This run uses the IHP SG13G2 PDK with a modified .lib file. The gates' delay, capacitance and power values were changed, so the results differ from those of the original IHP SG13G2. The other PDK files (.lef, .gds, wire RC) are unchanged.

$ cat src/rtl/bcd_cmp_seq_if.sv
// Bus bundle for bcd_cmp_seq: operand/request inputs, status/result outputs,
// and a debug view of the controller state.
//
// Handshake: the master raises start with A/B/sign_a/sign_b stable; the slave
// accepts only while busy=0 (IDLE), captures the operands on that rising edge
// and raises busy.  The result flags are valid while done=1 (one cycle) and
// stay stable until the next accepted start.  start seen while busy=1 is
// ignored.
interface bcd_cmp_seq_if;
  logic        start;
  logic [11:0] A;
  logic        sign_a;
  logic [11:0] B;
  logic        sign_b;
  logic        busy;
  logic        done;
  logic        less;
  logic        equal;
  logic        greater;
  logic        invalid;
  logic [2:0]  dbg_state;

  modport master (
    output start, A, sign_a, B, sign_b,
    input  busy, done, less, equal, greater, invalid, dbg_state
  );

  modport slave (
    input  start, A, sign_a, B, sign_b,
    output busy, done, less, equal, greater, invalid, dbg_state
  );
endinterface

$ cat src/rtl/bcd_cmp_seq.sv
// Sequential signed 3-digit BCD comparator.  Signs (and digit validity) are
// resolved in one cycle; otherwise one BCD digit pair is compared per cycle,
// most significant first.  Zero is signless, and a digit-level decision is
// inverted when both operands are negative.
module bcd_cmp_seq (
  input  logic         clk,
  input  logic         rst,
  bcd_cmp_seq_if.slave bus
);

  localparam logic [2:0] S_IDLE = 3'd0;
  localparam logic [2:0] S_SIGN = 3'd1;
  localparam logic [2:0] S_DIG2 = 3'd2;
  localparam logic [2:0] S_DIG1 = 3'd3;
  localparam logic [2:0] S_DIG0 = 3'd4;
  localparam logic [2:0] S_DONE = 3'd5;

  logic [2:0]  state;
  logic [11:0] la;
  logic [11:0] lb;
  logic        lsa;
  logic        lsb;
  logic        less_r;
  logic        equal_r;
  logic        greater_r;
  logic        invalid_r;

  logic        any_bad;
  logic        a_zero;
  logic        b_zero;
  logic        invert;
  logic [3:0]  dig_a;
  logic [3:0]  dig_b;
  logic        dig_gt;

  // Operand classification on the latched values.
  always_comb begin
    any_bad = (la[11:8] > 4'd9) || (la[7:4] > 4'd9) || (la[3:0] > 4'd9) ||
              (lb[11:8] > 4'd9) || (lb[7:4] > 4'd9) || (lb[3:0] > 4'd9);
    a_zero  = (la == 12'h000);
    b_zero  = (lb == 12'h000);
    // Both negative: larger magnitude means smaller value.  When one of two
    // negatives is zero the inversion is still right (-0 > -n).
    invert  = lsa & lsb;
  end

  // Pick the digit pair that the current DIGn state examines.
  always_comb begin
    dig_a = la[11:8];
    dig_b = lb[11:8];
    case (state)
      S_DIG1: begin
        dig_a = la[7:4];
        dig_b = lb[7:4];
      end
      S_DIG0: begin
        dig_a = la[3:0];
        dig_b = lb[3:0];
      end
      default: begin
        dig_a = la[11:8];
        dig_b = lb[11:8];
      end
    endcase
    dig_gt = (dig_a > dig_b);
  end

  // Controller: operand capture, sign/validity resolution, digit walk.
  always_ff @(posedge clk or posedge rst) begin
    if (rst) begin
      state     <= S_IDLE;
      la        <= 12'h000;
      lb        <= 12'h000;
      lsa       <= 1'b0;
      lsb       <= 1'b0;
      less_r    <= 1'b0;
      equal_r   <= 1'b0;
      greater_r <= 1'b0;
      invalid_r <= 1'b0;
    end else begin
      case (state)
        S_IDLE: begin
          if (bus.start) begin
            la        <= bus.A;
            lb        <= bus.B;
            lsa       <= bus.sign_a;
            lsb       <= bus.sign_b;
            less_r    <= 1'b0;
            equal_r   <= 1'b0;
            greater_r <= 1'b0;
            invalid_r <= 1'b0;
            state     <= S_SIGN;
          end
        end
        S_SIGN: begin
          if (any_bad) begin
            invalid_r <= 1'b1;
            state     <= S_DONE;
          end else if ((lsa != lsb) && !(a_zero && b_zero)) begin
            // The positive operand wins, even against a "-000".
            greater_r <= ~lsa;
            less_r    <= lsa;
            state     <= S_DONE;
          end else begin
            state <= S_DIG2;
          end
        end
        S_DIG2, S_DIG1, S_DIG0: begin
          if (dig_a != dig_b) begin
            greater_r <= dig_gt ^ invert;
            less_r    <= ~(dig_gt ^ invert);
            state     <= S_DONE;
          end else if (state == S_DIG0) begin
            equal_r <= 1'b1;
            state   <= S_DONE;
          end else begin
            state <= state + 3'd1;
          end
        end
        S_DONE: begin
          state <= S_IDLE;
        end
        default: begin
          state <= S_IDLE;
        end
      endcase
    end
  end

  assign bus.busy      = (state != S_IDLE);
  assign bus.done      = (state == S_DONE);
  assign bus.less      = less_r;
  assign bus.equal     = equal_r;
  assign bus.greater   = greater_r;
  assign bus.invalid   = invalid_r;
  assign bus.dbg_state = state;

endmodule

$ cat src/flat_wrapper.sv
// flat-port wrapper written by rule: the top's interface ports become plain ports
module bcd_cmp_seq_flat 
  (clk, rst, bus_start, bus_A, bus_sign_a, bus_B, bus_sign_b, bus_busy, bus_done, bus_less, bus_equal, bus_greater, bus_invalid, bus_dbg_state);
  bcd_cmp_seq_if bus_i ();
  input  logic clk;
  input  logic rst;
  input wire logic [$bits(bus_i.start)-1:0] bus_start;
  input wire logic [$bits(bus_i.A)-1:0] bus_A;
  input wire logic [$bits(bus_i.sign_a)-1:0] bus_sign_a;
  input wire logic [$bits(bus_i.B)-1:0] bus_B;
  input wire logic [$bits(bus_i.sign_b)-1:0] bus_sign_b;
  output wire logic [$bits(bus_i.busy)-1:0] bus_busy;
  output wire logic [$bits(bus_i.done)-1:0] bus_done;
  output wire logic [$bits(bus_i.less)-1:0] bus_less;
  output wire logic [$bits(bus_i.equal)-1:0] bus_equal;
  output wire logic [$bits(bus_i.greater)-1:0] bus_greater;
  output wire logic [$bits(bus_i.invalid)-1:0] bus_invalid;
  output wire logic [$bits(bus_i.dbg_state)-1:0] bus_dbg_state;
  assign bus_i.start = bus_start;
  assign bus_i.A = bus_A;
  assign bus_i.sign_a = bus_sign_a;
  assign bus_i.B = bus_B;
  assign bus_i.sign_b = bus_sign_b;
  assign bus_busy = bus_i.busy;
  assign bus_done = bus_i.done;
  assign bus_less = bus_i.less;
  assign bus_equal = bus_i.equal;
  assign bus_greater = bus_i.greater;
  assign bus_invalid = bus_i.invalid;
  assign bus_dbg_state = bus_i.dbg_state;
  bcd_cmp_seq u_core (.clk(clk), .rst(rst), .bus(bus_i));
endmodule
$ cat config.mk
export PLATFORM = ihp-sg13g2
export DESIGN_NAME = bcd_cmp_seq_flat
export DESIGN_NICKNAME = d
export VERILOG_FILES = /design/src/rtl/bcd_cmp_seq_if.sv /design/src/rtl/bcd_cmp_seq.sv /design/src/flat_wrapper.sv
export SDC_FILE = /design/constraint.sdc
export NUM_CORES = 1
export LEC_CHECK = 0
export BUFFER_PORTS_ARGS = -buffer_cell sg13g2_buf_4
export CAP_MARGIN = 20
export CORE_MARGIN = 17
export CORE_UTILIZATION = 45
export CTS_BUF_LIST = sg13g2_buf_2 sg13g2_buf_4 sg13g2_buf_8
export DETAILED_ROUTE_END_ITERATION = 8
export LIB_FILES = /design/modified/sg13g2_stdcell_typ_1p20V_25C.lib
export PLACE_DENSITY_LB_ADDON = 0.25
export SYNTH_ARGS = -nofsm -noshare
export SYNTH_HDL_FRONTEND = slang
export SYNTH_SLANG_ARGS = --single-unit
$ cat constraint.sdc
create_clock -name clk -period 1.3 [get_ports clk]
set_input_delay 0.39 -clock clk [delete_from_list [all_inputs] [get_ports clk]]
set_output_delay 0.39 -clock clk [all_outputs]
set_load 0.01 [all_outputs]
$ cat ihp-sg13g2_excerpts/config.mk
# Excerpt of ihp-sg13g2/config.mk
# The design's config.mk overrides what is set with ?=.
export DONT_USE_CELLS += \
sg13g2_lgcp_1 \
sg13g2_sighold \
sg13g2_slgcp_1 \
sg13g2_dfrbp_2
export IO_PLACER_V ?= Metal2
export IO_PLACER_H ?= Metal3
export MIN_ROUTING_LAYER    ?= Metal2
export MAX_ROUTING_LAYER    ?= Metal5
$ cat ihp-sg13g2_excerpts/tech.lef
# Excerpt of ihp-sg13g2/lef/sg13g2_tech.lef
LAYER Metal2
  TYPE ROUTING ;
  DIRECTION VERTICAL ;
  PITCH 0.48 ;
  WIDTH 0.20 ;
END Metal2
LAYER Metal3
  TYPE ROUTING ;
  DIRECTION HORIZONTAL ;
  PITCH 0.42 ;
  WIDTH 0.20 ;
END Metal3
LAYER Metal4
  TYPE ROUTING ;
  DIRECTION VERTICAL ;
  PITCH 0.48 ;
  WIDTH 0.20 ;
END Metal4
LAYER Metal5
  TYPE ROUTING ;
  DIRECTION HORIZONTAL ;
  PITCH 0.42 ;
  WIDTH 0.20 ;
END Metal5
# Excerpt of ihp-sg13g2/lef/sg13g2_stdcell.lef
SITE CoreSite
  CLASS CORE ;
  SIZE 0.48 BY 3.78 ;
END CoreSite
$ cat ihp-sg13g2_excerpts/setRC.tcl
# Excerpt of ihp-sg13g2/setRC.tcl
# Resistance in kohm and capacitance in pF, per um of wire. Final timing uses extracted values instead.
set_layer_rc -layer Metal2 -resistance 2.53519E-03 -capacitance 1.69121E-04
set_layer_rc -layer Metal3 -resistance 1.54329E-03 -capacitance 1.82832E-04
set_layer_rc -layer Metal4 -resistance 6.31424E-04 -capacitance 1.66454E-04
set_layer_rc -layer Metal5 -resistance 6.84051E-04 -capacitance 8.57431E-05
set_wire_rc -signal -resistance 2.07259E-03 -capacitance 1.73072E-04
set_wire_rc -clock -resistance 2.48603E-03 -capacitance 1.44812E-04
$ cat ihp-sg13g2_excerpts/modified/cells.lib
/* modified .lib: these are not the original PDK's values */
/* Excerpt of the modified library that the flow read. Cells: for some kinds of gate, the type with
   the most total area after synthesis of run 1. Some cells of the worst setup path after layout of
   run 1 are included. Some of that path's arcs have their delay table, with only the index points
   near the path's slews and loads. Of an arc's conditions, only those that set its delay on the
   path are kept. The other tables are samples, cut to their first index points. Other cells,
   attributes and tables are omitted. */
/* /design/modified/sg13g2_stdcell_typ_1p20V_25C.lib (modified) */
library (sg13g2_stdcell_typ_1p20V_25C) {
  delay_model : table_lookup;
  capacitive_load_unit (1,pf);
  leakage_power_unit : "1pW";
  time_unit : "1ns";
  voltage_unit : "1V";
  nom_voltage : 1.2;
  power_lut_template (POWER_7x7ds1) {
    variable_1 : input_transition_time;
    variable_2 : total_output_net_capacitance;
  }
  lu_table_template (TIMING_DELAY_7x7ds1) {
    variable_1 : input_net_transition;
    variable_2 : total_output_net_capacitance;
  }
  power_lut_template (passive_POWER_7x1ds1) {
    variable_1 : input_transition_time;
  }
  cell (sg13g2_a221oi_1) {
    area : 14.5152;
    cell_leakage_power : 132.599;
    pin (Y) {
      direction : "output";
      function : "!((A1*A2)+(B1*B2)+C1)";
      timing () {
        related_pin : "B1";
        timing_sense : negative_unate;
        timing_type : combinational;
        when : "(A1 * !A2 * B2 * !C1)";
        cell_rise (TIMING_DELAY_7x7ds1) {
          index_1 ("0.0186, 0.0966");
          index_2 ("0.001, 0.0234");
          values ( \
            "0.0496265, 0.154041", \
            "0.0634946, 0.169494" \
          );
        }
      }
    }
    pin (A1) {
      direction : "input";
      capacitance : 0.00210625;
    }
    pin (A2) {
      direction : "input";
      capacitance : 0.00213175;
    }
    pin (B1) {
      direction : "input";
      capacitance : 0.00207642;
    }
    pin (B2) {
      direction : "input";
      capacitance : 0.00214462;
    }
    pin (C1) {
      direction : "input";
      capacitance : 0.00202769;
    }
  }
  cell (sg13g2_and3_1) {
    area : 12.7008;
    cell_leakage_power : 225.859;
    pin (X) {
      direction : "output";
      function : "(A*B*C)";
      timing () {
        related_pin : "A";
        timing_sense : positive_unate;
        timing_type : combinational;
        cell_rise (TIMING_DELAY_7x7ds1) {
          index_1 ("0.0186, 0.0966");
          index_2 ("0.001, 0.0234, 0.039");
          values ( \
            "0.0647283, 0.119166, 0.150819", \
            "0.087624, 0.142429, 0.17429" \
          );
        }
      }
    }
    pin (A) {
      direction : "input";
      capacitance : 0.00210465;
    }
    pin (B) {
      direction : "input";
      capacitance : 0.00208696;
    }
    pin (C) {
      direction : "input";
      capacitance : 0.00209366;
    }
  }
  cell (sg13g2_buf_1) {
    area : 7.2576;
    pin (X) {
      direction : "output";
      function : "A";
      timing () {
        related_pin : "A";
        timing_sense : positive_unate;
        timing_type : combinational;
        cell_rise (TIMING_DELAY_7x7ds1) {
          index_1 ("0.0186, 0.0966, 0.174");
          index_2 ("0.0234, 0.039, 0.0648");
          values ( \
            "0.0807205, 0.111224, 0.161573", \
            "0.10446, 0.135012, 0.185283", \
            "0.119545, 0.15004, 0.200395" \
          );
        }
      }
    }
    pin (A) {
      direction : "input";
      capacitance : 0.00165227;
    }
  }
  cell (sg13g2_buf_8) {
    area : 23.5872;
    cell_leakage_power : 1004.4;
    pin (X) {
      direction : "output";
      function : "A";
    }
    pin (A) {
      direction : "input";
      capacitance : 0.00625302;
    }
  }
  cell (sg13g2_dfrbpq_1) {
    area : 48.9888;
    cell_leakage_power : 587.093;
    pin (Q) {
      direction : "output";
      function : "IQ";
      timing () {
        related_pin : "CLK";
        timing_sense : non_unate;
        timing_type : rising_edge;
        cell_rise (TIMING_DELAY_7x7ds1) {
          index_1 ("0.0186, 0.0966");
          index_2 ("0.001, 0.0234, 0.039, 0.0648");
          values ( \
            "0.146933, 0.208263, 0.24898, 0.316537", \
            "0.18225, 0.24412, 0.284946, 0.352167" \
          );
        }
      }
    }
    pin (CLK) {
      direction : "input";
      capacitance : 0.00254811;
      internal_power () {
        rise_power (passive_POWER_7x1ds1) {
          index_1 ("0.0186, 0.0966, 0.174");
          values ( \
            "0.0140294, 0.0135388, 0.0135724" \
          );
        }
      }
    }
    pin (D) {
      direction : "input";
      capacitance : 0.00130605;
    }
    pin (RESET_B) {
      direction : "input";
      capacitance : 0.00467973;
    }
    ff (IQ,IQN) {
      clear : "RESET_B'";
      clocked_on : "CLK";
      next_state : "D";
    }
  }
  cell (sg13g2_inv_1) {
    area : 5.4432;
    cell_leakage_power : 83.1642;
    pin (Y) {
      direction : "output";
      function : "!(A)";
      timing () {
        related_pin : "A";
        timing_sense : negative_unate;
        timing_type : combinational;
        cell_rise (TIMING_DELAY_7x7ds1) {
          index_1 ("0.0186, 0.0966");
          index_2 ("0.001, 0.0234");
          values ( \
            "0.0187139, 0.0772562", \
            "0.0362484, 0.115915" \
          );
        }
      }
    }
    pin (A) {
      direction : "input";
      capacitance : 0.00203589;
    }
  }
  cell (sg13g2_mux2_1) {
    area : 18.144;
    cell_leakage_power : 246.339;
    pin (X) {
      direction : "output";
      function : "(!S*A0)+(S*A1)";
      internal_power () {
        related_pin : "S";
        rise_power (POWER_7x7ds1) {
          index_1 ("0.0186, 0.0966, 0.174");
          index_2 ("0.001, 0.0234, 0.039");
          values ( \
            "0.0130705, 0.0136186, 0.0136582", \
            "0.012939, 0.0134593, 0.0135434", \
            "0.0128941, 0.0133124, 0.0134011" \
          );
        }
      }
    }
    pin (A0) {
      direction : "input";
      capacitance : 0.00291958;
    }
    pin (A1) {
      direction : "input";
      capacitance : 0.00302884;
    }
    pin (S) {
      direction : "input";
      capacitance : 0.00530283;
    }
  }
  cell (sg13g2_mux2_2) {
    area : 19.9584;
    pin (X) {
      direction : "output";
      function : "(!S*A0)+(S*A1)";
      timing () {
        related_pin : "S";
        timing_sense : negative_unate;
        timing_type : combinational;
        when : "(A0 * !A1)";
        cell_fall (TIMING_DELAY_7x7ds1) {
          index_1 ("0.0966, 0.174, 0.3294");
          index_2 ("0.001, 0.0468");
          values ( \
            "0.177852, 0.25039", \
            "0.197454, 0.269814", \
            "0.225645, 0.297964" \
          );
        }
      }
    }
    pin (A0) {
      direction : "input";
      capacitance : 0.00291068;
    }
    pin (A1) {
      direction : "input";
      capacitance : 0.00301903;
    }
    pin (S) {
      direction : "input";
      capacitance : 0.00529429;
    }
  }
  cell (sg13g2_nand2_1) {
    area : 7.2576;
    cell_leakage_power : 138.93;
    pin (Y) {
      direction : "output";
      function : "!(A*B)";
    }
    pin (A) {
      direction : "input";
      capacitance : 0.00300137;
    }
    pin (B) {
      direction : "input";
      capacitance : 0.00309724;
    }
  }
  cell (sg13g2_nand4_1) {
    area : 10.8864;
    pin (Y) {
      direction : "output";
      function : "!(A*B*C*D)";
      timing () {
        related_pin : "D";
        timing_sense : negative_unate;
        timing_type : combinational;
        cell_fall (TIMING_DELAY_7x7ds1) {
          index_1 ("0.0186, 0.0966");
          index_2 ("0.001, 0.0234");
          values ( \
            "0.0763198, 0.240019", \
            "0.10009, 0.266786" \
          );
        }
      }
    }
    pin (A) {
      direction : "input";
      capacitance : 0.00298587;
    }
    pin (B) {
      direction : "input";
      capacitance : 0.00313075;
    }
    pin (C) {
      direction : "input";
      capacitance : 0.00315023;
    }
    pin (D) {
      direction : "input";
      capacitance : 0.00311931;
    }
  }
  cell (sg13g2_nor4_1) {
    area : 10.8864;
    cell_leakage_power : 172.588;
    pin (Y) {
      direction : "output";
      function : "!(A+B+C+D)";
      timing () {
        related_pin : "A";
        timing_sense : negative_unate;
        timing_type : combinational;
        cell_rise (TIMING_DELAY_7x7ds1) {
          index_1 ("0.0186, 0.0966");
          index_2 ("0.001, 0.0234, 0.039");
          values ( \
            "0.0938547, 0.309908, 0.458436", \
            "0.11434, 0.331025, 0.479929" \
          );
        }
      }
    }
    pin (A) {
      direction : "input";
      capacitance : 0.002479;
    }
    pin (B) {
      direction : "input";
      capacitance : 0.00249249;
    }
    pin (C) {
      direction : "input";
      capacitance : 0.00246703;
    }
    pin (D) {
      direction : "input";
      capacitance : 0.00235105;
    }
  }
  cell (sg13g2_o21ai_1) {
    area : 9.072;
    cell_leakage_power : 174.763;
    pin (Y) {
      direction : "output";
      function : "!((A1+A2)*B1)";
      timing () {
        related_pin : "B1";
        timing_sense : negative_unate;
        timing_type : combinational;
        when : "(!A1 * A2)";
        cell_rise (TIMING_DELAY_7x7ds1) {
          index_1 ("0.0186, 0.0966");
          index_2 ("0.001, 0.0234");
          values ( \
            "0.0204448, 0.0810131", \
            "0.0389938, 0.11486" \
          );
        }
      }
      internal_power () {
        related_pin : "B1";
        rise_power (POWER_7x7ds1) {
          index_1 ("0.0186, 0.0966");
          index_2 ("0.001, 0.0234, 0.039");
          values ( \
            "0.00258921, 0.00337439, 0.00336273", \
            "0.00235473, 0.00301353, 0.00307311" \
          );
        }
      }
    }
    pin (A1) {
      direction : "input";
      capacitance : 0.00252866;
    }
    pin (A2) {
      direction : "input";
      capacitance : 0.00250545;
    }
    pin (B1) {
      direction : "input";
      capacitance : 0.00240722;
    }
  }
  cell (sg13g2_or4_1) {
    area : 14.5152;
    cell_leakage_power : 167.547;
    pin (X) {
      direction : "output";
      function : "(A+B+C+D)";
      timing () {
        related_pin : "B";
        timing_sense : positive_unate;
        timing_type : combinational;
        cell_fall (TIMING_DELAY_7x7ds1) {
          index_1 ("0.0186, 0.0966, 0.174, 0.3294");
          index_2 ("0.001, 0.0234");
          values ( \
            "0.094289, 0.139494", \
            "0.108083, 0.153369", \
            "0.118382, 0.163986", \
            "0.134361, 0.181497" \
          );
        }
      }
    }
    pin (A) {
      direction : "input";
      capacitance : 0.00209616;
    }
    pin (B) {
      direction : "input";
      capacitance : 0.00202269;
    }
    pin (C) {
      direction : "input";
      capacitance : 0.00199616;
    }
    pin (D) {
      direction : "input";
      capacitance : 0.00192965;
    }
  }
  cell (sg13g2_xor2_1) {
    area : 14.5152;
    cell_leakage_power : 194.058;
    pin (X) {
      direction : "output";
      function : "(A^B)";
      timing () {
        related_pin : "A";
        timing_sense : positive_unate;
        timing_type : combinational;
        when : "!B";
        cell_rise (TIMING_DELAY_7x7ds1) {
          index_1 ("0.0966, 0.174");
          index_2 ("0.001, 0.0234, 0.039");
          values ( \
            "0.0641342, 0.142679, 0.196177", \
            "0.0788311, 0.157003, 0.210396" \
          );
        }
      }
    }
    pin (A) {
      direction : "input";
      capacitance : 0.00626234;
    }
    pin (B) {
      direction : "input";
      capacitance : 0.00559781;
    }
  }
}
The following results are with the modified .lib, not the original.
# Word-level counts from Yosys, hierarchy flattened
# Index checks and enable logic that the tools add are counted.
# classes
addsub	1
eq_ne	14
n_mul	0
n_div	0
muxes	22
n_reduce_logical	20
magnitude_cmp	7
bitwise	4
shifts	0
# op_table
cell	n
4-bit greater-than comparator (second input constant)	6
12-bit logical NOT	2
4-bit one-hot mux with 2 select lines	2
3-bit two-way mux	5
1-bit two-way mux	10
3-bit one-hot mux with 3 select lines	1
2-bit by 1-bit != test with 1-bit output (second input constant)	4
3-bit by 2-bit == test with 1-bit output (second input constant)	2
3-bit == test (second input constant)	2
2-bit != test (second input constant)	3
1-bit one-hot mux with 3 select lines	2
3-bit nonzero test	2
1-bit logical OR	5
5-bit AND reduction	1
4-bit greater-than comparator	1
4-bit != test	1
1-bit one-hot mux with 2 select lines	2
4-bit AND reduction	1
2-bit nonzero test	2
3-bit by 1-bit adder with 3-bit output (second input constant)	1
3-bit by 1-bit == test with 1-bit output (second input constant)	1
3-bit logical NOT	1
3-bit AND reduction	1
3-bit OR reduction	1
7 further kinds	9
# word_totals
romBits	0
ramBits	0
wordCells	77
n_memories	0
latch_bits	0
regBits	33

# Longest topological paths before layout
# Gate-level depths: netlist of run 1.
# logic_depth
word_depth	8
mapped_depth	10
mapped_depth_nobuf	8

# Worst setup path after synthesis of run 1
# No wires, ideal clock.
# synth_path
path_kind	register to register
startpoint	register u_core.state[0] (netlist: u_core.bus.dbg_state[0])
endpoint	register u_core.greater_r (netlist: u_core.bus.greater)
arrival_ns	0.891
path_stages_with_launch	11
setup_time_ns	0.106
path_slack_ns	0.303
period_less_slack_ns	0.997
path_cell_list	dfrbpq_1 buf_16 nor2_1 and2_1 buf_8 a221oi_1 xor2_1 nand4_1 or4_1 o21ai_1 a21o_1
# synth_between
elab_chain_cells	6
# synth_lines
element	line_no	text
start, declared	bcd_cmp_seq.sv:18	logic [2:0] state;
start signal, assigned	bcd_cmp_seq.sv:117	state <= state + 3'd1;
3-bit == test / 3-bit by 2-bit == test with 1-bit output (equally long branches)	bcd_cmp_seq.sv:51, bcd_cmp_seq.sv:81	
4-bit one-hot mux with 2 select lines	bcd_cmp_seq.sv:51	case (state)
4-bit greater-than comparator	bcd_cmp_seq.sv:65	dig_gt = (dig_a > dig_b);
1-bit XOR	bcd_cmp_seq.sv:110	greater_r <= dig_gt ^ invert;
1-bit two-way mux	bcd_cmp_seq.sv:109	if (dig_a != dig_b) begin
1-bit one-hot mux with 3 select lines	bcd_cmp_seq.sv:81	case (state)
end signal, assigned	bcd_cmp_seq.sv:101	greater_r <= ~lsa;
end signal, assigned	bcd_cmp_seq.sv:110	
end, declared	bcd_cmp_seq.sv:25	logic greater_r;
# Parallel ways exist; a longest one is shown, timed or not. The select of a mux whose other input is x is not followed.
# A chain may end at the register's enable or synchronous reset.

# Worst setup path after layout of run 1
# Ends and elaborated chain as after synthesis.

# Cells and area after synthesis of run 1, for the excerpt's cell types
# synth_cell_usage
lib_cell	n	total_area_um2
dfrbpq_1	33	1616.6
mux2_1	27	489.9
o21ai_1	18	163.3
a221oi_1	10	145.2
buf_8	5	117.9
and3_1	9	114.3
inv_1	16	87.1
mux2_2	4	79.8
nor4_1	6	65.3
nand2_1	8	58.1
xor2_1	3	43.5
nand4_1	2	21.8
or4_1	1	14.5
other types (17)	69	741.9
all cells	211	3759.2

# Cell delays on the worst setup path of the routed design of run 1
# Extracted parasitics: loads include the wires, and delays are computed at the effective capacitance, not at the whole load.
# layout_launch
path_kind	register to register
launch_clk_at_ns	0.1400
# layout_arcs
lib_cell	pins	edge_in_out	input_wire_delay_ns	in_slew_ns	fanout	load_pF	arc_delay_ns
dfrbpq_1	CLK to Q	rise to rise	0.0000	0.0254	8	0.0288	0.2253
buf_1	A to X	rise to rise	0.0006	0.1153	5	0.0333	0.1272
mux2_2	S to X	rise to fall	0.0005	0.0992	1	0.0031	0.1818
a221oi_1	B1 to Y	fall to rise	0.0000	0.0339	4	0.0178	0.1306
xor2_1	A to X	rise to rise	0.0002	0.1445	2	0.0066	0.0928
nand4_1	D to Y	rise to fall	0.0000	0.0521	3	0.0098	0.1510
or4_1	B to X	fall to fall	0.0001	0.1292	1	0.0040	0.1184
o21ai_1	B1 to Y	fall to rise	0.0000	0.0237	1	0.0026	0.0260
a21o_1	B1 to X	rise to rise	0.0000	0.0500	1	0.0024	0.0367
# layout_capture
arrival_ns	1.2313
t_required_ns	1.3353
path_slack_ns	0.1039

The following results are with the modified .lib, not the original.
==> metrics list, run 1 <==
- After clock tree synthesis, the clock-pin slew on the worst setup and hold paths is 30 ps.
* Critical Path Fanout Max: 8
* Cell chain of the critical path: buf_1 -> mux2_2 -> a221oi_1 -> xor2_1 -> nand4_1 -> or4_1 -> o21ai_1 -> a21o_1
* Flop2flop setup slack: 100 ps
* Launch instance of the worst register-to-register path: u_core.bus.dbg_state[0]$_DFFE_PP0P_
* Core Rows: 23
- In this run, post-CTS hold repair placed 0 buffers.
* Maximum number of pins on one net before global-route repair: 9
- CTS Buf Count: 9
* Initial detailed-routing violation count: 141
- STA classifies the critical path startpoint as a flop.
- The completed layout was analyzed and its total power is 6.52 mW.
- DRC errors left: 0
* DRT antenna net count: 0
- Areal power density over the cells: 1450 nW/um^2
- Of the cells placed in the final design, the portion with a size suffix greater than 1 is 21.4%.
- Antenna violations before repair: 0
- The first global-routing pass estimated 11300 um of wire.
- Global route total overflow: 0
- In the finished design, the share of the clock period the worst path needs comes to 92.0%.
- The number of cells on the worst reg-to-reg path is 8.
* Metal4 routing resource usage after global routing: 0.543%
* Number of distinct library cells after synthesis: 30
- At the end of the flow, the number of nets in the layout was 304.
- Endpoint required time on the critical path: 1340 ps
- The cell area that synthesis handed to floorplanning was 3760 um^2.
* H-tree levels: 3
* Overall die width: 125 um
- Util after Layout: 57.0%
* DP Wirelength: 5470 um
- The repair_antennas step left the layout with diodes totalling 0.
* Fraction of power spent switching nets: 22.9%
- Count of max-cap constraint violations: 0
* Final estimated routing congestion in global placement: 0.497
- Count of pins on the block boundary: 38
* Startpoint of the most critical hold path: u_core.bus.equal$_DFFE_PP0P_
- The worst pin sits at a relative slew slack of 93.5%.
- In the routed layout, each cell is associated on average with a via count of 6.14.
- Number of global-route vias before repair: 1832
* Worst-skew pair later-pin latency: 140 ps
- The floorplan step defined a core boundary enclosing 7890 um^2.
* Number of gates given a new drive strength after cts: 0
- Endpoint, Worst Hold: u_core.bus.equal$_DFFE_PP0P_
- Setup violations remaining at the end of the flow were counted as 0.
- Sequential elements use 43.0% of the synthesized area.
- For this floorplan the total number of well-tap instances is 0.
* Result of the run: finished clean
* Critical Path Slowest Stage Cell: sg13g2_dfrbpq_1
- For this run, global-route usage on Metal3 was measured as 10.4%.
- For this block, the routed nets add up to 6900 um of wire.
- For this run, the number of Yosys warnings is 1.
- Worst R2R End: u_core.bus.greater$_DFFE_PP0P_
* Worst Setup Path Type: reg2reg
* Count of input and output buffers: 37
- The worst-case IR drop observed on VDD is 8.18 mV.
- The max-fanout violation count was 0.
- In this run, the combinational gates consume 44.0% of the power.
* Count of mapped cells out of synthesis: 211
- Sink Count: 33
* Area of the die: 15700 um^2
* Leakage power total: 269 nW
* Cell Int Power: 5.03 mW
- Maximum buffer depth of the clock tree: 2
* Number of iterations in the first detailed-routing pass: 4
- Worst clock skew: 3.00 ps
- The routed design could run at a clock period as short as 1200 ps.
- CP endpoint kind: flop
* Clock tree root buffer cell: sg13g2_buf_4
- Transition time of the tightest slew-check pin: 162 ps
- Avg Synthesized Cell Area: 17.8 um^2
- The area growth from synthesis to layout is 19.5%.
* Cell area reported after detailed placement: 4250 um^2
- The number of hold-slack violations in the final timing report is 0.
- Counting flops and latches in the post-synthesis netlist gives 33.
- TritonCTS built the clock tree.
- Across every metal layer, demand over resource in global routing totals 6.55%.
- Max-slew violation total from the final report: 0
- Per report_power, the sequential group accounts for 44.9% of the total.
- Initial standard-cell utilization of the core: 47.7%
* Most heavily used metal layer in global routing: Metal2
- After routing the design area is 4490 um^2.
* Wire length per cell after detailed routing: 24.6 um
- Vertical die dimension: 125 um
- In this run the power spent charging and discharging nets is 1.50 mW.
- In this design, the stage delay of the slowest critical-path cell is 230 ps.
- Share of power burned in the clock network: 11.1%
* Post-Route Setup TNS: 0 ps
- Worst EP arrival: 1230 ps
- For this run, global-route usage on Metal2 was measured as 16.0%.
- Static timing analysis puts the maximum clock frequency at 836 MHz.
- The routed layout has 1719 vias.
* Class of the worst hold path: reg2reg
- Counting every net in the synthesized netlist gives 240.
- Number of stages on the worst hold path: 2
- The library cell used most frequently in the layout, excluding fill and tap cells, is sg13g2_buf_4.
- Top library cells by usage in the layout, fill and taps aside: sg13g2_buf_4 (53), sg13g2_dfrbpq_1 (33), sg13g2_mux2_1 (27), sg13g2_buf_1 (27), sg13g2_o21ai_1 (18)
[cells by family (layout without fill, tap and decap cells)]
group,Yosys count,after routing,share of synthesized area [%]
AOI/OAI and AO/OA,50,50,14.5
xor gates and xnor gates,5,5,1.93
buffers and inverters,28,97,8.69
DFF,33,33,43.0
muxes,31,31,15.2
and+or+nand+nor,64,64,16.7
[synth_stat cells]
cell type / n / area share (%)
sg13g2_buf_8: 5 / 3.1
sg13g2_nand4_1: 2 / 0.58
sg13g2_or4_1: 1 / 0.39
sg13g2_nand3_1: 2 / 0.48
sg13g2_a21o_1: 8 / 2.7
sg13g2_a221oi_1: 10 / 3.9
sg13g2_o21ai_1: 18 / 4.3
sg13g2_nand2b_1: 4 / 0.97
sg13g2_buf_16: 1 / 1.2
sg13g2_buf_2: 2 / 0.48
sg13g2_and2_1: 6 / 1.4
sg13g2_inv_1: 16 / 2.3
sg13g2_nand3b_1: 3 / 1.0
sg13g2_nor2b_1: 7 / 1.7
sg13g2_mux2_1: 27 / 13
sg13g2_buf_4: 4 / 1.5
sg13g2_and3_1: 9 / 3.0
sg13g2_and4_2: 1 / 0.43
sg13g2_or2_1: 1 / 0.24
sg13g2_nand2b_2: 1 / 0.39
sg13g2_mux2_2: 4 / 2.1
sg13g2_nor3_1: 5 / 1.2
sg13g2_nand2_1: 8 / 1.5
sg13g2_xor2_1: 3 / 1.2
sg13g2_nor2_1: 8 / 1.5
sg13g2_dfrbpq_1: 33 / 43
sg13g2_a22oi_1: 5 / 1.4
sg13g2_xnor2_1: 2 / 0.77
sg13g2_nor4_1: 6 / 1.7
sg13g2_a21oi_1: 9 / 2.2
[critical path, delay by kind of cell, from the launching register on]
kind / cells / cell delay (ps)
simple gates: 2 / 270
flops: 1 / 230
mux: 1 / 180
xor+xnor: 1 / 90
buf+inv: 1 / 130
compound gates: 3 / 200
[power by group through the flow]
stage / clock (mW) / combinational (mW) / sequential [mW]
2_1_floorplan: 0 / 2.48 / 2.84
3_3_place_gp: 0 / 2.82 / 2.95
3_5_place_dp: 0 / 2.83 / 2.95
4_1_cts: 0.743 / 2.84 / 2.94
5_1_grt: 0.789 / 3.12 / 3.01
6_report: 0.724 / 2.87 / 2.93
[repair_timing]
action | CTS | global route
setup buffers | 0 | 2
hold endpoints to repair | 0 | 0
endpoints found under the setup margin | 0 | 1
[worst max path at each step]
stage,startpoint,end,slack [ps],cells past startpoint
floorplan,rst,u_core.bus.dbg_state[0]$_DFFE_PP0P_,240,1
global placement,u_core.bus.dbg_state[0]$_DFFE_PP0P_,u_core.bus.greater$_DFFE_PP0P_,130,8
detailed placement,u_core.bus.dbg_state[0]$_DFFE_PP0P_,u_core.bus.greater$_DFFE_PP0P_,100,8
CTS,u_core.bus.dbg_state[0]$_DFFE_PP0P_,u_core.bus.greater$_DFFE_PP0P_,90,8
global route,u_core.bus.dbg_state[0]$_DFFE_PP0P_,u_core.bus.greater$_DFFE_PP0P_,-3,8
finish,u_core.bus.dbg_state[0]$_DFFE_PP0P_,u_core.bus.greater$_DFFE_PP0P_,100,8
[through the flow]
stage	hold slack (ps)	setup WS, ps	instances
floorplan	227	244	211
global placement	216	132	262
detailed placement	222	98.2	262
CTS	231	89.4	278
global route	244	-3.38	280
finish	228	104	280
[routing by layer]
layer	vias to the layer above	wire length (um)
Metal5	-	0
Metal4	0	236
Metal3	36	3090
Metal2	762	3570
Metal1	921	-
[cell type report]
cell class	count	area (um^2)
inverters	16	87.1
fillers	455	3390
clock buffers	16	232
multi-input cells	150	1820
flip-flops and latches	33	1620
repair buffers	65	742
Power figures use the tool's default switching activity.
==> inputs of run 2 (changes only) <==
--- a/constraint.sdc
+++ b/constraint.sdc
@@ -3,2 +3,2 @@
 set_output_delay 0.39 -clock clk [all_outputs]
-set_load 0.01 [all_outputs]
+set_load 0.05 [all_outputs]
The following results are with the modified .lib, not the original.
==> metrics list, run 2 (synthesis gave the netlist of run 1 again) <==
- Result of the run: finished clean
- The count of standard-cell rows was 23 (unchanged).
* Metal3 wire length: 3090 um (-0.16%)
- The final critical-path share of the clock period came to 91.6% (-0.44 points).
* Worst IR Drop VDD: 10.8 mV (+32%)
- The max-cap violation count came to 0 (unchanged).
* CP endpoint kind: primary output
- The overall power of the completed layout came to 6.72 mW (+3.0%).
- Antenna violations before repair: 0 (unchanged)
- Fraction of power spent switching nets: 25.2% (+2.2 points)
- The amount of wire on Metal4 after detailed routing is 316 um (+34%).
* Worst clock skew: 5.61 ps (+2.61 ps)
- The buffers inserted during post-CTS setup optimization came to 0 (unchanged).
- Clock tree root buffer cell: sg13g2_buf_4
- The standard cell core area was 7890 um^2 (unchanged).
- Initial standard-cell utilization of the core: 47.7% (unchanged)
- The max-fanout violation count came to 0 (unchanged).
- The areal power density over the cells is 1500 nW/um^2 (+3.2%).
* Cell Int Power: 5.03 mW (about the same)
* Final layout net count: 300 (-1.3%)
- Number of iterations in the first detailed-routing pass: 4 (unchanged)
* Top library cells by usage in the layout, fill and taps aside: sg13g2_buf_4 (53), sg13g2_dfrbpq_1 (31), sg13g2_mux2_1 (27)
- Final estimated routing congestion in global placement: 0.484 (-2.4%)
- Relative to the synthesized area, the layout overhead comes to 19.3%.
- RSZ-0062 raised after global routing: no
- Global route total overflow: 0 (unchanged)
- DRC errors left: 0 (unchanged)
* Critical Path Fanout Max: 8 (unchanged)
- Maximum number of pins on one net before global-route repair: 9 (unchanged)
- The CTS clock-pin slew for the worst setup and hold paths came to 30 ps (about the same).
* Class of the worst hold path: reg2reg
- Final hold violations: 0 (unchanged)
- Top Family by Delay on Critical Path: buffers and inverters
* Count of input and output buffers: 37 (unchanged)
* Ant diodes: 0 (unchanged)
- The critical path is of the reg2out type.
* Cell chain of the critical path: buf_1 -> nor3_1 -> buf_1 -> inv_1 -> buf_4
- Worst path most repeated cell: sg13g2_buf_1
* Crit path buffers/inverters: 4 (+3)
- Placed cells: 260 (-0.76%)
- TritonCTS built the clock tree.
* DP Wirelength: 5600 um (+2.3%)
* Sink Count: 33 (unchanged)
- The critical path required time came to 910 ps (-430 ps).
* Critical Path Slowest Stage Cell: sg13g2_dfrbpq_1
- Final worst hold slack: 228 ps (+0.144 ps)
* Post-Route Setup TNS: 0 ps (unchanged)
- The total leakage power is 274 nW (+2.0%).
- The global-route wire length before repair came to 11500 um (+1.7%).
* CTS Buf Count: 9 (unchanged)
* Vertical die dimension: 125 um (unchanged)
- Sequential power share: 44.3% (-0.6 points)
- The all-layer global routing usage came to 6.80% (+0.25 points).
- The final-report max-slew violation count came to 0 (unchanged).
- Count of pins on the block boundary: 38 (unchanged)
- The maximum clock frequency was 840 MHz (+0.48%).
* Metal2 Routed Length: 3770 um (+5.5%)
* Worst-skew pair later-pin latency: 140 ps (about the same)
- The remaining max-slew budget at the tightest pin is 91.2% (-2.3 points).
- Num tapcells: 0 (unchanged)
- Worst EP arrival: 800 ps (-430 ps)
- The worst setup slack after layout came to 110 ps (+5.68 ps).
- Post-DR vias/cell: 6.12 (-0.38%)
- The number of routed nets with antenna violations was 0 (unchanged).
- Post-layout minimum cycle time: 1190 ps (-5.68 ps)
- Commonest non-fill, non-tap cell in the layout: sg13g2_buf_4
* Share of power burned in the clock network: 11.0% (about the same)
- Util after Layout: 56.8% (-0.14 points)
- Routed vias: 1688 (-1.8%)
- Transition time of the tightest slew-check pin: 221 ps (+58.4 ps)
- The die extent in x came to 125 um (unchanged).
* Routed Wire Length: 7180 um (+4.0%)
- Cell area reported after detailed placement: 4250 um^2 (unchanged)
* Max stage delay on crit path: 230 ps (about the same)
* Portion of total power attributed to combinational logic: 44.7% (+0.7 points)
- Cts-stage hold buffer count: 0 (unchanged)
- The average wire per standard cell was 26.0 um (+5.5%).
* Maximum buffer depth of the clock tree: 2 (unchanged)
- Startpoint type of the worst setup path: flop
* Initial detailed-routing violation count: 101 (-28%)
- The via count of the first global-routing pass was 1805 (-1.5%).
- The area of the die was 15700 um^2 (unchanged).
* Finished Layout Cells: 276 (-1.4%)
- Setup violations, final: 0 (unchanged)
- Worst-case setup slack after placement: 126 ps (+27.4 ps)
* Net switching power figure: 1.69 mW (+13%)
* Number of gates given a new drive strength after cts: 0 (unchanged)
- The post-route cell area is 4480 um^2 (-0.24%).
- The H-tree depth came to 3 (unchanged).
* Share of cells above drive strength 1: 24.3% (+2.8 points)
[run 2: cell count changes in the layout (fill, tap and decap cells not counted)]
cell | previous run | this run
sg13g2_nor3_1 | 5 | 4
sg13g2_nor3_2 | 0 | 1
sg13g2_buf_2 | 1 | 5
sg13g2_buf_1 | 27 | 19
sg13g2_dfrbpq_1 | 33 | 31
sg13g2_dfrbpq_2 | 0 | 2
[run 2: final cells by class]
cell class / count / area, um^2
Fill cell: 438 / 3400
Inverter: 16 / 87.1
Sequential cell: 33 / 1620
Clock buffer: 16 / 232
Multi-Input combinational cell: 150 / 1820
Timing Repair Buffer: 61 / 720
[run 2: per-layer routing]
| layer | share of wire (%) | GRT usage, % |
|---|---|---|
| Metal2 | 52 | 17.3 |
| Metal3 | 43 | 10.4 |
| Metal4 | 4.4 | 0.453 |
| Metal5 | 0.056 | 0 |
[run 2: power by group through the flow]
stage / clock (mW) / combinational, mW / sequential (mW)
after CTS: 0.753 / 3.00 / 2.98
after global placement: 0 / 2.95 / 2.99
final: 0.740 / 3.00 / 2.98
after detailed placement: 0 / 2.98 / 2.99
after floorplan: 0 / 2.53 / 2.97
after global routing: 0.807 / 3.25 / 3.05
[run 2: worst paths after layout]
kind	from	end	slack (ps)	cells after the start
max	u_core.bus.dbg_state[1]$_DFFE_PP0P_	bus_busy	110	5
min	u_core.bus.equal$_DFFE_PP0P_	u_core.bus.equal$_DFFE_PP0P_	230	2
max reg2reg	u_core.la[8]$_DFFE_PP0P_	u_core.bus.less$_DFFE_PP0P_	140	8
min reg2reg	u_core.bus.equal$_DFFE_PP0P_	u_core.bus.equal$_DFFE_PP0P_	230	2
max in group asynchronous	rst	u_core.lb[6]$_DFFE_PP0P_	580	4
min in group asynchronous	rst	u_core.lsa$_DFFE_PP0P_	500	2
[run 2: worst register-to-register path: stages (launching register included)]
cell and delay, ps:
sg13g2_dfrbpq_1 220, sg13g2_nor4_1 180, sg13g2_nand4_1 160, sg13g2_o21ai_1 110
sg13g2_nor3_1 60, sg13g2_o21ai_1 170, sg13g2_nand2b_1 110, sg13g2_o21ai_1 30
sg13g2_a21oi_1 30
==> inputs of run 3 (changes only) <==
PLACE_DENSITY_LB_ADDON = 0.1   (was 0.25)
The following results are with the modified .lib, not the original.
==> metrics list, run 3 (synthesis gave the netlist of run 1 again) <==
- Setup violations, final: 0 (unchanged)
* Final estimated routing congestion in global placement: 0.476 (-1.8%)
* Worst clock skew: 3.08 ps (-2.53 ps)
* Worst path most repeated cell: sg13g2_buf_1
- Final layout net count: 302 (+0.67%)
- The largest incremental delay on the critical path came to 200 ps (-30 ps).
- Leaving out fill and tap cells, the most frequent cells in the layout are sg13g2_buf_4 (53), sg13g2_dfrbpq_1 (33), sg13g2_mux2_1 (27).
- The flow ran to the end, and the final reports show no timing, DRC or antenna violations.
- H-tree levels: 3 (unchanged)
- Routed vias: 1745 (+3.4%)
- Overall die width: 125 um (unchanged)
- The post-route cell area is 4490 um^2 (+0.16%).
* Wire length of the first global-routing pass: 11400 um (-0.31%)
* CTS Buf Count: 9 (unchanged)
- Areal power density over the cells: 1490 nW/um^2 (-0.69%)
- Clock tree root buffer cell: sg13g2_buf_4
- Ant diodes: 0 (unchanged)
- Area Growth Syn to Fin: 19.4%
- The ratio of routed vias to standard cells is 6.28 (+2.6%).
- Worst slew margin: 93.0% (+1.8 points)
- CP endpoint kind: flop
- The actual transition at the worst max-transition pin is 175 ps (-46.2 ps).
- The worst hold slack came to 226 ps (-1.94 ps).
- Number of fill cells in the layout: 434 (-0.91%)
- The peak supply drop was 11.1 mV (+2.4%).
* Vertical die dimension: 125 um (unchanged)
- Reg clk slew, reported paths: 30 ps (about the same)
- The maximum number of pins on one net before global-route repair was 9 (unchanged).
- The path depth of the worst reg2reg path is 10 (+2).
- Class of the worst hold path: reg2reg
* Initial detailed-routing violation count: 104 (+3.0%)
- The all-layer global routing usage is 6.58% (-0.22 points).
- On the critical path, the stage with the largest delay is an instance of sg13g2_dfrbpq_1.
* DRT antenna net count: 0 (unchanged)
* Post-Route Setup TNS: 0 ps (unchanged)
- The buffers inserted during post-CTS setup optimization is 0 (unchanged).
- Wire length per cell after detailed routing: 24.6 um (-5.3%)
- Leakage power total: 275 nW (+0.30%)
* Number of global-route vias before repair: 1890 (+4.7%)
- The clock sink count was 33 (unchanged).
- The minimum clock period was 1200 ps (+9.70 ps).
- Count of pins on the block boundary: 38 (unchanged)
* Worst-skew pair later-pin latency: 140 ps (about the same)
* Placed cells: 262 (+0.77%)
- Clock tree from TritonCTS: done
- Worst Setup Path Type: reg2reg
- Setup repair after global routing left no endpoint under its margin.
- The number of hold-slack violations in the final timing report was 0 (unchanged).
* Antenna violations before repair: 0 (unchanged)
- Number of max-fanout violations in the final report: 0 (unchanged)
- Critical Path Fanout Max: 6 (-2)
- The maximum clock frequency was 833 MHz (-0.81%).
* Crit share post-route: 92.3% (+0.75 points)
- Maximum buffer depth of the clock tree: 2 (unchanged)
- The max-cap violation count is 0 (unchanged).
* Max-slew violation total from the final report: 0 (unchanged)
* Worst-case setup margin in the final layout: 99.9 ps (-9.70 ps)
* Share of cells above drive strength 1: 22.7% (-1.6 points)
- Area of the die: 15700 um^2 (unchanged)
* Cell area reported after detailed placement: 4260 um^2 (+0.26%)
* Number of stages on the worst hold path: 2 (unchanged)
- Finished Layout Cells: 278 (+0.72%)
- The library cell used most frequently in the layout, excluding fill and tap cells, is sg13g2_buf_4.
- The overall power of the completed layout is 6.68 mW (-0.53%).
- The iteration count of the initial detailed-routing pass was 4 (unchanged).
- The post-detailed-placement half-perimeter wirelength was 5410 um (-3.5%).
- The critical path required time is 1330 ps (+420 ps).
* Global route total overflow: 0 (unchanged)
* DRC errors left: 0 (unchanged)
- The data arrival time of the critical path is 1230 ps (+430 ps).
- The count of standard-cell rows is 23 (unchanged).
* Number of gates given a new drive strength after cts: 0 (unchanged)
* Routed Wire Length: 6840 um (-4.6%)
- Worst-case setup slack after placement: 130 ps (+4.66 ps)
- The number of tap instances came to 0 (unchanged).
* Count of input and output buffers: 37 (unchanged)
- The starting density of the core was 47.7% (unchanged).
- Startpoint type of the worst setup path: flop
- Cell chain of the critical path: buf_1 -> nor2_1 -> and2_1 -> buf_1 -> a221oi_1 -> xor2_1 -> nand4_1 -> or4_1 -> o21ai_1 -> a21o_1
- The standard cell core area was 7890 um^2 (unchanged).
- Cts-stage hold buffer count: 0 (unchanged)
- The post-layout utilization of the core came to 56.9% (+0.092 points).
## run 3: final timing paths
path	to	startpoint	slack [ps]
min reg2reg	u_core.bus.equal$_DFFE_PP0P_	u_core.bus.equal$_DFFE_PP0P_	230
max	u_core.bus.greater$_DFFE_PP0P_	u_core.bus.dbg_state[0]$_DFFE_PP0P_	100
min in group asynchronous	u_core.lb[6]$_DFFE_PP0P_	rst	490
min	u_core.bus.equal$_DFFE_PP0P_	u_core.bus.equal$_DFFE_PP0P_	230
max in group asynchronous	u_core.bus.invalid$_DFFE_PP0P_	rst	550
max reg2reg	u_core.bus.greater$_DFFE_PP0P_	u_core.bus.dbg_state[0]$_DFFE_PP0P_	100
## run 3: worst max-delay path: cells and delay by family (launching register included)
family | cells | cell delay (ps)
simple gates | 4 | 410
compound gates | 3 | 230
flops | 1 | 200
buf+inv | 2 | 180
xor+xnor | 1 | 100
## run 3: area by class of cell
type / count / area (um^2) / area share [%]
sequential: 33 / 1620 / 36.0
multi-input combinational: 150 / 1820 / 40.6
clock buffer: 16 / 232 / 5.17
inverter: 16 / 87.1 / 1.94
timing repair buffer: 63 / 731 / 16.3
## run 3: power breakdown
group	total [mW]	switching, mW	internal [mW]
Combinational	3.03	1.13	1.90
Sequential	2.93	0.296	2.63
Clock	0.728	0.232	0.496
Total	6.68	1.66	5.03
## run 3: layer usage
layer | share of wire (%) | vias up | global-route usage, % | wire length (um)
Metal5 | 0.28 | - | 0 | 19
Metal4 | 2.4 | 4 | 0 | 164
Metal3 | 45 | 45 | 10.7 | 3100
Metal2 | 52 | 778 | 16.3 | 3560
Metal1 | - | 918 | - | -
